### src/rtl/raster_scan_gen.sv
// Raster timing generator and pixel sequencer.
// Drives the sprite query, registers the pixel/sync stream, double-buffers sprite position.
module raster_scan_gen #(
  parameter int H_ACTIVE = 640,
  parameter int H_FP     = 16,
  parameter int H_SYNC   = 96,
  parameter int H_BP     = 48,
  parameter int V_ACTIVE = 480,
  parameter int V_FP     = 10,
  parameter int V_SYNC   = 2,
  parameter int V_BP     = 33,
  parameter bit SYNC_POL = 1'b0,
  parameter int CX_INIT  = 320,
  parameter int CY_INIT  = 240
) (
  input  logic        clk,
  input  logic        rst,
  input  logic        en,
  input  logic        pos_wr,
  input  logic [10:0] cx_wr,
  input  logic [10:0] cy_wr,
  input  logic        hit,
  output logic [10:0] px,
  output logic [10:0] py,
  output logic [10:0] cx,
  output logic [10:0] cy,
  output logic        pos_pending,
  output logic        hsync,
  output logic        vsync,
  output logic        de,
  output logic        pix,
  output logic        frame_start
);

  localparam int H_TOTAL = H_ACTIVE + H_FP + H_SYNC + H_BP;
  localparam int V_TOTAL = V_ACTIVE + V_FP + V_SYNC + V_BP;

  localparam logic [10:0] H_LAST = 11'(H_TOTAL - 1);
  localparam logic [10:0] V_LAST = 11'(V_TOTAL - 1);
  localparam logic [10:0] H_ACT  = 11'(H_ACTIVE);
  localparam logic [10:0] V_ACT  = 11'(V_ACTIVE);
  localparam logic [10:0] HS_BEG = 11'(H_ACTIVE + H_FP);
  localparam logic [10:0] HS_END = 11'(H_ACTIVE + H_FP + H_SYNC - 1);
  localparam logic [10:0] VS_BEG = 11'(V_ACTIVE + V_FP);
  localparam logic [10:0] VS_END = 11'(V_ACTIVE + V_FP + V_SYNC - 1);
  localparam logic [10:0] CX_RST = 11'(CX_INIT);
  localparam logic [10:0] CY_RST = 11'(CY_INIT);

  typedef enum logic {
    IDLE    = 1'b0,
    PENDING = 1'b1
  } pos_state_t;

  pos_state_t  state;
  pos_state_t  state_nx;
  logic [10:0] shadow_x;
  logic [10:0] shadow_y;
  logic        act;
  logic        hs_c;
  logic        vs_c;
  logic        h_wrap;
  logic        commit;

  assign h_wrap = (px == H_LAST);
  assign commit = en && h_wrap && (py == V_LAST);
  assign act    = (px < H_ACT) && (py < V_ACT);
  assign hs_c   = (px >= HS_BEG) && (px <= HS_END);
  assign vs_c   = (py >= VS_BEG) && (py <= VS_END);

  assign pos_pending = (state == PENDING);

  // Pixel and line counters, advancing on the pixel-clock enable.
  always_ff @(posedge clk or negedge rst) begin
    if (!rst) begin
      px <= '0;
      py <= '0;
    end else if (en) begin
      if (h_wrap) begin
        px <= '0;
        py <= (py == V_LAST) ? 11'd0 : py + 11'd1;
      end else begin
        px <= px + 11'd1;
      end
    end
  end

  // One-stage output pipeline aligned to the counter values it was built from.
  always_ff @(posedge clk or negedge rst) begin
    if (!rst) begin
      de          <= 1'b0;
      pix         <= 1'b0;
      hsync       <= ~SYNC_POL;
      vsync       <= ~SYNC_POL;
      frame_start <= 1'b0;
    end else if (en) begin
      de          <= act;
      pix         <= act & hit;
      hsync       <= hs_c ? SYNC_POL : ~SYNC_POL;
      vsync       <= vs_c ? SYNC_POL : ~SYNC_POL;
      frame_start <= (px == '0) && (py == '0);
    end
  end

  // Shadow position captures host writes at any time, independent of en.
  always_ff @(posedge clk or negedge rst) begin
    if (!rst) begin
      shadow_x <= CX_RST;
      shadow_y <= CY_RST;
    end else if (pos_wr) begin
      shadow_x <= cx_wr;
      shadow_y <= cy_wr;
    end
  end

  // Committed position only moves at end of frame, so no tearing.
  always_ff @(posedge clk or negedge rst) begin
    if (!rst) begin
      cx <= CX_RST;
      cy <= CY_RST;
    end else if (commit && (state == PENDING)) begin
      cx <= shadow_x;
      cy <= shadow_y;
    end
  end

  // Position buffer state register.
  always_ff @(posedge clk or negedge rst) begin
    if (!rst) begin
      state <= IDLE;
    end else begin
      state <= state_nx;
    end
  end

  // A write arriving on the commit cycle keeps the buffer pending.
  always_comb begin
    state_nx = state;
    unique case (state)
      IDLE: begin
        if (pos_wr) state_nx = PENDING;
      end
      PENDING: begin
        if (commit && !pos_wr) state_nx = IDLE;
      end
      default: state_nx = IDLE;
    endcase
  end

endmodule

### config.mk
export PLATFORM = ihp-sg13g2
export DESIGN_NAME = raster_scan_gen
export DESIGN_NICKNAME = d
export VERILOG_FILES = /design/src/rtl/raster_scan_gen.sv
export SDC_FILE = /design/constraint.sdc
export NUM_CORES = 1
export LEC_CHECK = 0
export BUFFER_PORTS_ARGS = -buffer_cell sg13g2_buf_2
export CORE_MARGIN = 17
export CORE_UTILIZATION = 58
export DETAILED_ROUTE_END_ITERATION = 8
export HOLD_SLACK_MARGIN = 0.1
export PLACE_DENSITY = 0.93
export SLEW_MARGIN = 40
export SYNTH_ARGS = -nofsm -noshare
export SYNTH_HDL_FRONTEND = slang
export SYNTH_SLANG_ARGS = --single-unit
### constraint.sdc
create_clock -name clk -period 3.7 [get_ports clk]
set_input_delay 0.555 -clock clk [delete_from_list [all_inputs] [get_ports clk]]
set_output_delay 0.555 -clock clk [all_outputs]
set_load 0.02 [all_outputs]
==> impl_metrics.csv, run 1 <==
group,metric,value,unit
outcome,status,"finished with violations",
outcome,violations,"max-fanout violations",
die,num_io_pins,77,
die,die_y,133,µm
critical_path,crit_path_end_kind,"flop",
sta,setup_viol,0,
cts,cts_hold_buffers,0,
logic_synthesis,yosysWarnings,1,
die,tap_cells,0,
final_layout,n_antenna_cell,0,
final_layout,syn2layout_area_growth,19.2,%
logic_synthesis,syn_avg_cell_area,23.3,µm²
routing,post-route-drc-count,0,
final_layout,drive_gt1_frac,0.269,
critical_path,crit_path_start_kind,"primary input",
power_and_ir_drop,power.leakage,0.208,µW
final_layout,layout_common_cells,"buf_2, dfrbpq_1, mux2_1",
critical_path,worstPathRequired,3.91,ns
place,gp_congestion,0.494,
sta,worst_pin_slew,0.320,ns
cts,cts_root_buffer,"buf_4",
routing,topRoutingLayerUsed,"Metal4",
routing,wl_metal4,283,µm
critical_path,crit_type,"primary input to flop",
cts,cts.clk_slew.worst_paths,0.03,ns
logic_synthesis,synth_cell_types,30,
cts,cts_tree,"built",
die,rows,25,
cts,clock_sinks,72,
sta,finalHoldViolCount,0,
critical_path,path_max_fanout,8,
cts,cts.path.max_buffers,2,
global_routing,overflow,0,
place,io_buffer_count,76,
final_layout,nNetsFinal,378,
routing,metal3_length,3940,µm
routing,drtPass1Iterations,4,
hold_path,hp-class,"flop to flop",
die,start_util,0.611,
sta,clock.fmax,579,MHz
cts,cts_resized,0,
cts,htree_levels,4,
place,hpwl,7610,µm
final_layout,final_common_cell,"buf_2",
logic_synthesis,syn_inst,244,
logic_synthesis,synthTopCellsByArea,"dfrbpq_1, mux2_1, xnor2_1, inv_1, nand3_1",
sta,relSlewSlack,0.872,
routing,viasPerCell,5.98,
flow_run,cap_violations,0,
global_routing,first_global_vias,2260,
logic_synthesis,syn_area,5680,µm²
logic_synthesis,netlist.area_leader.share,0.620,
global_routing,antenna_found_initial,0,
power_and_ir_drop,p_total,1820,µW
routing,wl_metal2,5370,µm
logic_synthesis,synth_largest_area_cell,"dfrbpq_1",
routing,vias,2135,
routing,wl_per_cell,26.9,µm
routing,first_iter_violations,182,
routing,ant_nets,0,
final_layout,n_fill_cell,386,
die,die-area,17700,µm²
sta,finalCriticalPeriod,1.73,ns
global_routing,grt_max_degree,17,
power_and_ir_drop,vdd_ir_drop_max,0.00195,V
sta,fin_setup_tns,0,ns
sta,fin_crit_sh,0.466,
routing,wirelength,9600,µm
cts,cts_buffers,17,
sta,drv_fanout,1,
die,die_w,133,µm
logic_synthesis,ys_ff_latch,72,
die,core,9300,µm²
global_routing,grt_pass1_wl,15200,µm
critical_path,worstPathArrival,1.94,ns
logic_synthesis,seq_area_frac_synth,0.620,
global_routing,grt_usage,0.0786,
cts,cts_setup_buffers,0,
cts,clk_latency,0.33,ns
sta,rsz0062_at_grt,"no",
sta,skew,0.00535,ns
power_and_ir_drop,power.density,269,nW/µm²
sta,maxSlewViolCount,0,
logic_synthesis,syn_nets,271,
worst max-delay path, stage by stage:
cell and delay, ns:
buf_2 0.10, and4_1 0.27, and3_1 0.17, nand4_1 0.21, buf_1 0.23, buf_1 0.22
mux2_1 0.17
metrics by stage:
step	hold slack (ns)	area, µm²	std cells	utilization	setup slack [ns]
after floorplan	0.291	5680	244	-	2.13
after global placement	0.290	6340	332	0.682	1.71
after detailed placement	0.282	6340	332	0.682	1.62
after CTS	0.307	6780	357	0.729	1.97
after global routing	0.326	6780	357	0.729	1.87
final	0.306	6780	357	0.729	1.97
final cells by class:
type	count	area, µm²	share of cell area
Timing Repair Buffer	98	849	0.125
Clock buffer	17	392	0.0578
Clock inverter	8	43.5	0.00642
Sequential cell	72	3530	0.520
Inverter	20	109	0.0161
Multi-Input combinational cell	142	1860	0.274
per-layer routing:
metal / global-route usage / vias up
Metal5: 0 / -
Metal4: 0.00106 / 0
Metal3: 0.118 / 55
Metal2: 0.207 / 946
Metal1: - / 1134
state kept, by name, summed over array words and instances (netlist names):
register / cells
cx: 11
cy: 11
de: 1
frame_start: 1
hsync: 1
pix: 1
pos_pending: 1
px: 11
py: 11
shadow_x: 11
shadow_y: 11
vsync: 1
cells by family (layout without fill, tap and decap cells):
logic type	count (synthesis)	in the layout	share of synthesized area
xor+xnor	15	15	0.0383
buf+inv	30	143	0.0527
flops	72	72	0.620
mux	46	46	0.147
simple gates	66	66	0.114
compound gates	15	15	0.0278
synthesized netlist by cell type (all sizes together):
cell type and instances:
dfrbpq 72, mux2 46, inv 20, nand3 12, buf 10, nand2 10
nand4 9, nor4 9, xnor2 9, nor3 7, o21ai 6, xor2 6
a21o 5, nor2 5, and4 3, nor2b 3, a21oi 2, a22oi 2
and2 2, and3 2, nand2b 2, or2 1, or4 1
power by group:
group          internal (µW)  switching, µW
Clock                    332            202
Sequential              1110           37.6
Combinational           69.5           70.2
Total                   1510            310
worst paths after layout:
check,cells after the start,startpoint,endpoint,slack (ns)
max in group asynchronous,4,rst,shadow_x[6]$_DFFE_PN1P_,2.56
min in group asynchronous,1,rst,py[9]$_DFFE_PN0P_,0.46
setup / recovery,7,en,cy[7]$_DFFE_PN1P_,1.97
hold reg to reg,1,px[2]$_DFFE_PN0P_,px[2]$_DFFE_PN0P_,0.31
setup reg to reg,6,py[6]$_DFFE_PN0P_,cy[7]$_DFFE_PN1P_,2.01
hold / removal,1,px[2]$_DFFE_PN0P_,px[2]$_DFFE_PN0P_,0.31
Note: power is estimated with default switching activity, not from simulation.
==> run 2: changes to the inputs <==
- ABC_AREA: unset -> 1
- CORE_UTILIZATION: 58 -> 49
- PLACE_DENSITY: 0.93 -> 0.84
- clock period: 3.7 -> 1.5 ns (I/O delays scaled with it)
==> run 2 against run 1 <==
  * The run still ends with max-fanout violations unresolved
  * Global-route usage increased by 0.58 points
  * Critical path depth increased by 2
  * Critical endpoint is now cx[2]$_DFFE_PN0P_
  * Final area increased by 13%
  * Synthesized cell count increased by 45%
==> impl_metrics.csv, run 2 <==
group,metric,value,unit
critical_path,slowest_stage,"dfrbpq_1",
hold_path,hp-class,"primary input to flop",
final_layout,syn2layout_area_growth,28.3,%
power_and_ir_drop,vdd_ir_drop_max,0.0129,V
power_and_ir_drop,power.density,620,nW/µm²
final_layout,layout_common_cells,"nand2_1, buf_2, dfrbpq_1",
sta,clock.fmax,736,MHz
critical_path,worstPathArrival,1.57,ns
logic_synthesis,netlist.area_leader.share,0.592,
sta,holdWs,0.136,ns
outcome,violations,"max-fanout violations",
place,gp_congestion,0.543,
routing,first_iter_violations,237,
sta,relSlewSlack,0.887,
routing,drtPass1Iterations,4,
final_layout,nNetsFinal,526,
logic_synthesis,yosysWarnings,1,
logic_synthesis,synth_common_cells,"nand2_1, dfrbpq_1, nand3_1, inv_1, nor2_1",
critical_path,worst-path-buf-inv,2,
critical_path,crit_path_start_kind,"flop",
die,core,11600,µm²
global_routing,grt_usage,0.0844,
logic_synthesis,synthTopCellsByArea,"dfrbpq_1, nand2_1, nand3_1, mux2_1, nor2_1",
logic_synthesis,synth_largest_area_cell,"dfrbpq_1",
global_routing,antenna_found_initial,0,
cts,cts_root_buffer,"buf_4",
logic_synthesis,synth_ff_type,"dfrbpq_1",
flow_run,cap_violations,0,
sta,setup_viol,0,
sta,drv_fanout,1,
critical_path,r2r_start,"py[1]$_DFFE_PN0P_",
sta,finalCriticalPeriod,1.36,ns
critical_path,crit_chain,"inv_1 > nand2_1 > nor3_1 > nand2_1 > nor2_2 > nand2_2 > buf_1 > nand2_1 > nand2_1",
critical_path,critPathLaunch,"py[1]$_DFFE_PN0P_",
sta,rsz0062_at_grt,"no",
critical_path,path_max_fanout,8,
global_routing,overflow,0,
final_layout,n_antenna_cell,0,
logic_synthesis,yosys.cell_count.top_type,"nand2_1",
cts,clock_sinks,72,
global_routing,first_global_vias,2963,
critical_path,worstPathRequired,1.71,ns
routing,vias,2896,
critical_path,crit_type,"flop to flop",
critical_path,slowest_delay,0.19,ns
sta,fin_setup_tns,0,ns
logic_synthesis,ys_ff_latch,72,
hold_path,min_from,"pos_wr",
routing,wirelength,12400,µm
die,tap_cells,0,
die,start_util,0.512,
critical_path,crit_path_end_kind,"flop",
critical_path,crit_path_frequent_cell,"nand2_1",
sta,maxSlewViolCount,0,
die,die-area,20800,µm²
sta,skew,0.00443,ns
sta,worst_pin_slew,0.284,ns
logic_synthesis,syn_avg_cell_area,16.8,µm²
die,num_io_pins,77,
critical_path,cp_top_family,"simple AND/OR/NAND/NOR gates",
routing,wl_per_cell,24.6,µm
cts,clk_latency,0.33,ns
cts,htree_levels,4,
logic_synthesis,seq_area_frac_synth,0.592,
die,die_w,144,µm
cts,cts.path.max_buffers,2,
routing,viasPerCell,5.73,
logic_synthesis,syn_nets,381,
final_layout,final_common_cell,"nand2_1",
cts,cts.clk_slew.worst_paths,0.03,ns
final_layout,multiInputGateArea,2110,µm²
place,hpwl,9170,µm
sta,fin_crit_sh,0.906,
global_routing,grt_max_degree,17,
logic_synthesis,syn_area,5960,µm²
cts,cts_tree,"built",
outcome,status,"finished with violations",
cts,cts_buffers,17,
final_layout,regArea,3530,µm²
final_layout,n_fill_cell,560,
die,die_y,144,µm
logic_synthesis,syn_inst,354,
routing,post-route-drc-count,0,
routing,ant_nets,0,
sta,finalHoldViolCount,0,
final_layout,drive_gt1_frac,0.202,
logic_synthesis,synth_cell_types,23,
place,io_buffer_count,76,
die,rows,28,
global_routing,grt_pass1_wl,19700,µm
power_and_ir_drop,power.leakage,0.301,µW
-- run 2: stage by stage --
stage                      util  std cells  cell area, µm²  power [µW]  setup WS (ns)
final                     0.657        505            7650        4740          0.141
after global routing      0.657        505            7650        4920        0.00134
after CTS                 0.653        499            7600        4760         0.0593
after detailed placement  0.581        449            6760        3390         0.0588
after global placement    0.581        449            6760        3360          0.124
after floorplan               -        354            5960        3150          0.371
-- run 2: power by group --
| part | total, µW | switching (µW) | internal [µW] |
|---|---|---|---|
| registers | 2880 | 112 | 2770 |
| clock network | 1330 | 513 | 818 |
| logic | 528 | 299 | 229 |
-- run 2: final cells by class --
type | instances | area share
Clock buffer | 17 | 0.0512
Sequential cell | 72 | 0.461
Multi-Input combinational cell | 232 | 0.275
Inverter | 39 | 0.0280
Clock inverter | 8 | 0.00569
Timing Repair Buffer | 137 | 0.178
-- run 2: kinds of logic (layout without fill, tap and decap cells) --
group                     Yosys count  in the layout  synth area share
AOI/OAI and AO/OA                  22             22            0.0341
xor gates and xnor gates            7              7            0.0171
buffers and inverters              50            201            0.0551
DFF                                72             72             0.592
muxes                              16             16            0.0487
and+or+nand+nor                   187            187             0.253
-- run 2: final timing paths --
| path | end | slack (ns) | cells past startpoint |
|---|---|---|---|
| max | cx[2]$_DFFE_PN0P_ | 0.14 | 9 |
| min | shadow_y[5]$_DFFE_PN1P_ | 0.14 | 3 |
| max reg2reg | cx[2]$_DFFE_PN0P_ | 0.14 | 9 |
| min reg2reg | cx[0]$_DFFE_PN0P_ | 0.29 | 2 |
| max in group asynchronous | cy[0]$_DFFE_PN0P_ | 0.53 | 4 |
| min in group asynchronous | shadow_x[5]$_DFFE_PN0P_ | 0.49 | 2 |
-- run 2: per-layer routing --
layer   GRT usage  vias up  routed length, µm
Metal4    0.00263        0                376
Metal2      0.239     1316               7220
Metal3      0.113       82               4840
Metal5          0        -                  0
Metal1          -     1498                  -
-- run 2: worst min-delay path, delay by kind of cell --
family / cells / cell delay [ns]
AOI/OAI and AO/OA: 1 / 0.04
buffers and inverters: 1 / 0.09
and+or+nand+nor: 1 / 0.07
-- run 2: what timing repair did --
action / CTS / global route
hold buffers: 25 / 0
setup buffers: 0 / 6
setup endpoints to repair: 0 / 16
endpoints found under the hold margin: 25 / 0
gates resized for setup: 0 / 2
==> run 3: changes to the inputs <==
- CORE_UTILIZATION: 49 -> 54
- GPL_TIMING_DRIVEN: unset -> 0
- PLACE_DENSITY: 0.84 -> 0.87
- clock period: 1.5 -> 1.3 ns (I/O delays scaled with it)
==> run 3 against run 2 <==
  * The run still ends with max-fanout violations unresolved
  * Highest routed layer is now Metal5
  * Hold slack improved by 0.029 ns
  * Fmax up 8.5%
  * Critical endpoint is now py[7]$_DFFE_PN0P_
  * Core utilization is 8.5 points higher
  * Critical path type unchanged
==> impl_metrics.csv, run 3 (same netlist as run 2, synthesis figures left out) <==
group,metric,value,unit
sta,holdWs,0.165,ns
critical_path,cp_top_family,"simple AND/OR/NAND/NOR gates",
sta,rsz0062_at_grt,"yes",
final_layout,syn2layout_area_growth,33.1,%
critical_path,crit_type,"flop to flop",
power_and_ir_drop,vdd_ir_drop_max,0.00743,V
place,place_ws,-0.304,ns
critical_path,path_max_fanout,5,
sta,maxSlewViolCount,0,
final_layout,final_common_cell,"buf_2",
sta,skew,0.00320,ns
final_layout,layout_common_cells,"buf_2, nand2_1, dfrbpq_1",
sta,clock.fmax,798,MHz
place,io_buffer_count,74,
routing,drtPass1Iterations,4,
routing,ant_nets,0,
sta,worst_pin_slew,0.377,ns
critical_path,slowest_stage,"dfrbpq_1",
critical_path,worst-path-buf-inv,4,
routing,vias,3029,
routing,first_iter_violations,242,
sta,setup_slack,0.0476,ns
sta,relSlewSlack,0.850,
place,hpwl,8680,µm
global_routing,overflow,0,
outcome,status,"finished with violations",
critical_path,worstPathRequired,1.49,ns
cts,cts_root_buffer,"buf_4",
cts,cts.clk_slew.worst_paths,0.03,ns
cts,htree_levels,4,
sta,setup_viol,0,
final_layout,drive_gt1_frac,0.258,
die,core,10700,µm²
place,gp_congestion,0.508,
power_and_ir_drop,power.leakage,0.239,µW
routing,wl_per_cell,25.2,µm
routing,viasPerCell,5.78,
global_routing,grt_pass1_wl,20200,µm
flow_run,cap_violations,0,
sta,fin_crit_sh,0.963,
cts,clk_latency,0.33,ns
routing,post-route-drc-count,0,
final_layout,nNetsFinal,545,
routing,wirelength,13200,µm
global_routing,antenna_found_initial,0,
die,die_w,139,µm
power_and_ir_drop,p_total,5550,µW
global_routing,first_global_vias,2948,
global_routing,grt_usage,0.0943,
cts,clock_sinks,72,
die,die-area,19300,µm²
die,num_io_pins,77,
final_layout,n_fill_cell,423,
critical_path,critPathLaunch,"px[1]$_DFFE_PN0P_",
critical_path,crit_path_end_kind,"flop",
critical_path,worstPathArrival,1.45,ns
die,start_util,0.558,
sta,drv_fanout,1,
critical_path,slowest_delay,0.21,ns
critical_path,r2r_start,"px[1]$_DFFE_PN0P_",
sta,finalHoldViolCount,0,
outcome,violations,"max-fanout violations",
final_layout,n_antenna_cell,0,
cts,cts_tree,"built",
global_routing,grt_max_degree,17,
place,post_dp_cell_area,6790,µm²
critical_path,crit_path_start_kind,"flop",
sta,finalCriticalPeriod,1.25,ns
cts,cts.path.max_buffers,2,
critical_path,crit_path_frequent_cell,"buf_1",
hold_path,hp-class,"primary input to asynchronous set/reset pin",
die,die_y,139,µm
sta,fin_setup_tns,0,ns
final_layout,finalInstanceArea,7930,µm²
power_and_ir_drop,power.density,700,nW/µm²
critical_path,crit_chain,"nand2_2 > nor2_2 > nand3_1 > buf_1 > buf_1 > buf_1 > buf_1 > nor3_1 > xnor2_1",
die,tap_cells,0,
cts,cts_buffers,17,
die,rows,27,
run 3: repair_timing:
item | CTS | global route
endpoints found under the hold margin | 23 | 0
hold buffers | 28 | 0
setup endpoints to repair | 21 | 25
gates resized for setup | 13 | 23
setup buffers | 9 | 13
pin swaps | 2 | 5
run 3: worst paths after layout:
| path | endpoint | slack [ns] | cells past startpoint |
|---|---|---|---|
| setup / recovery | py[7]$_DFFE_PN0P_ | 0.05 | 9 |
| hold / removal | py[8]$_DFFE_PN0P_ | 0.17 | 2 |
| setup reg to reg | py[7]$_DFFE_PN0P_ | 0.05 | 9 |
| hold reg to reg | cx[5]$_DFFE_PN0P_ | 0.29 | 2 |
| max in group asynchronous | px[3]$_DFFE_PN0P_ | 0.33 | 5 |
| min in group clk | px[0]$_DFFE_PN0P_ | 0.22 | 3 |
run 3: layout make-up:
type,instances,area (µm²),share of cell area
buffer,11,114,0.0144
clock buffer,17,392,0.0494
clock inverter,8,43.5,0.00549
inverter,39,216,0.0272
multi-input combinational,232,2150,0.271
sequential,72,3560,0.449
timing repair buffer,145,1460,0.184
run 3: through the flow:
| step | utilization | std cells |
|---|---|---|
| after floorplan | - | 354 |
| after global placement | 0.621 | 428 |
| after detailed placement | 0.636 | 450 |
| after CTS | 0.728 | 512 |
| after global routing | 0.743 | 524 |
| final | 0.743 | 524 |
run 3: power by group:
part / switching [µW] / internal, µW / total (µW)
clock: 607 / 944 / 1550
combinational: 354 / 299 / 653
sequential: 130 / 3220 / 3350
run 3: worst reg2reg max path: stages, from the launching register on:
cell	delay, ns
dfrbpq_1	0.21
nand2_2	0.09
nor2_2	0.07
nand3_1	0.14
buf_1	0.10
buf_1	0.06
buf_1	0.07
buf_1	0.09
nor3_1	0.15
xnor2_1	0.13
run 3: routing by layer:
metal	wire length, µm	track usage
Metal3	5000	0.125
Metal5	60	0
Metal2	7410	0.270
Metal4	707	0.000962
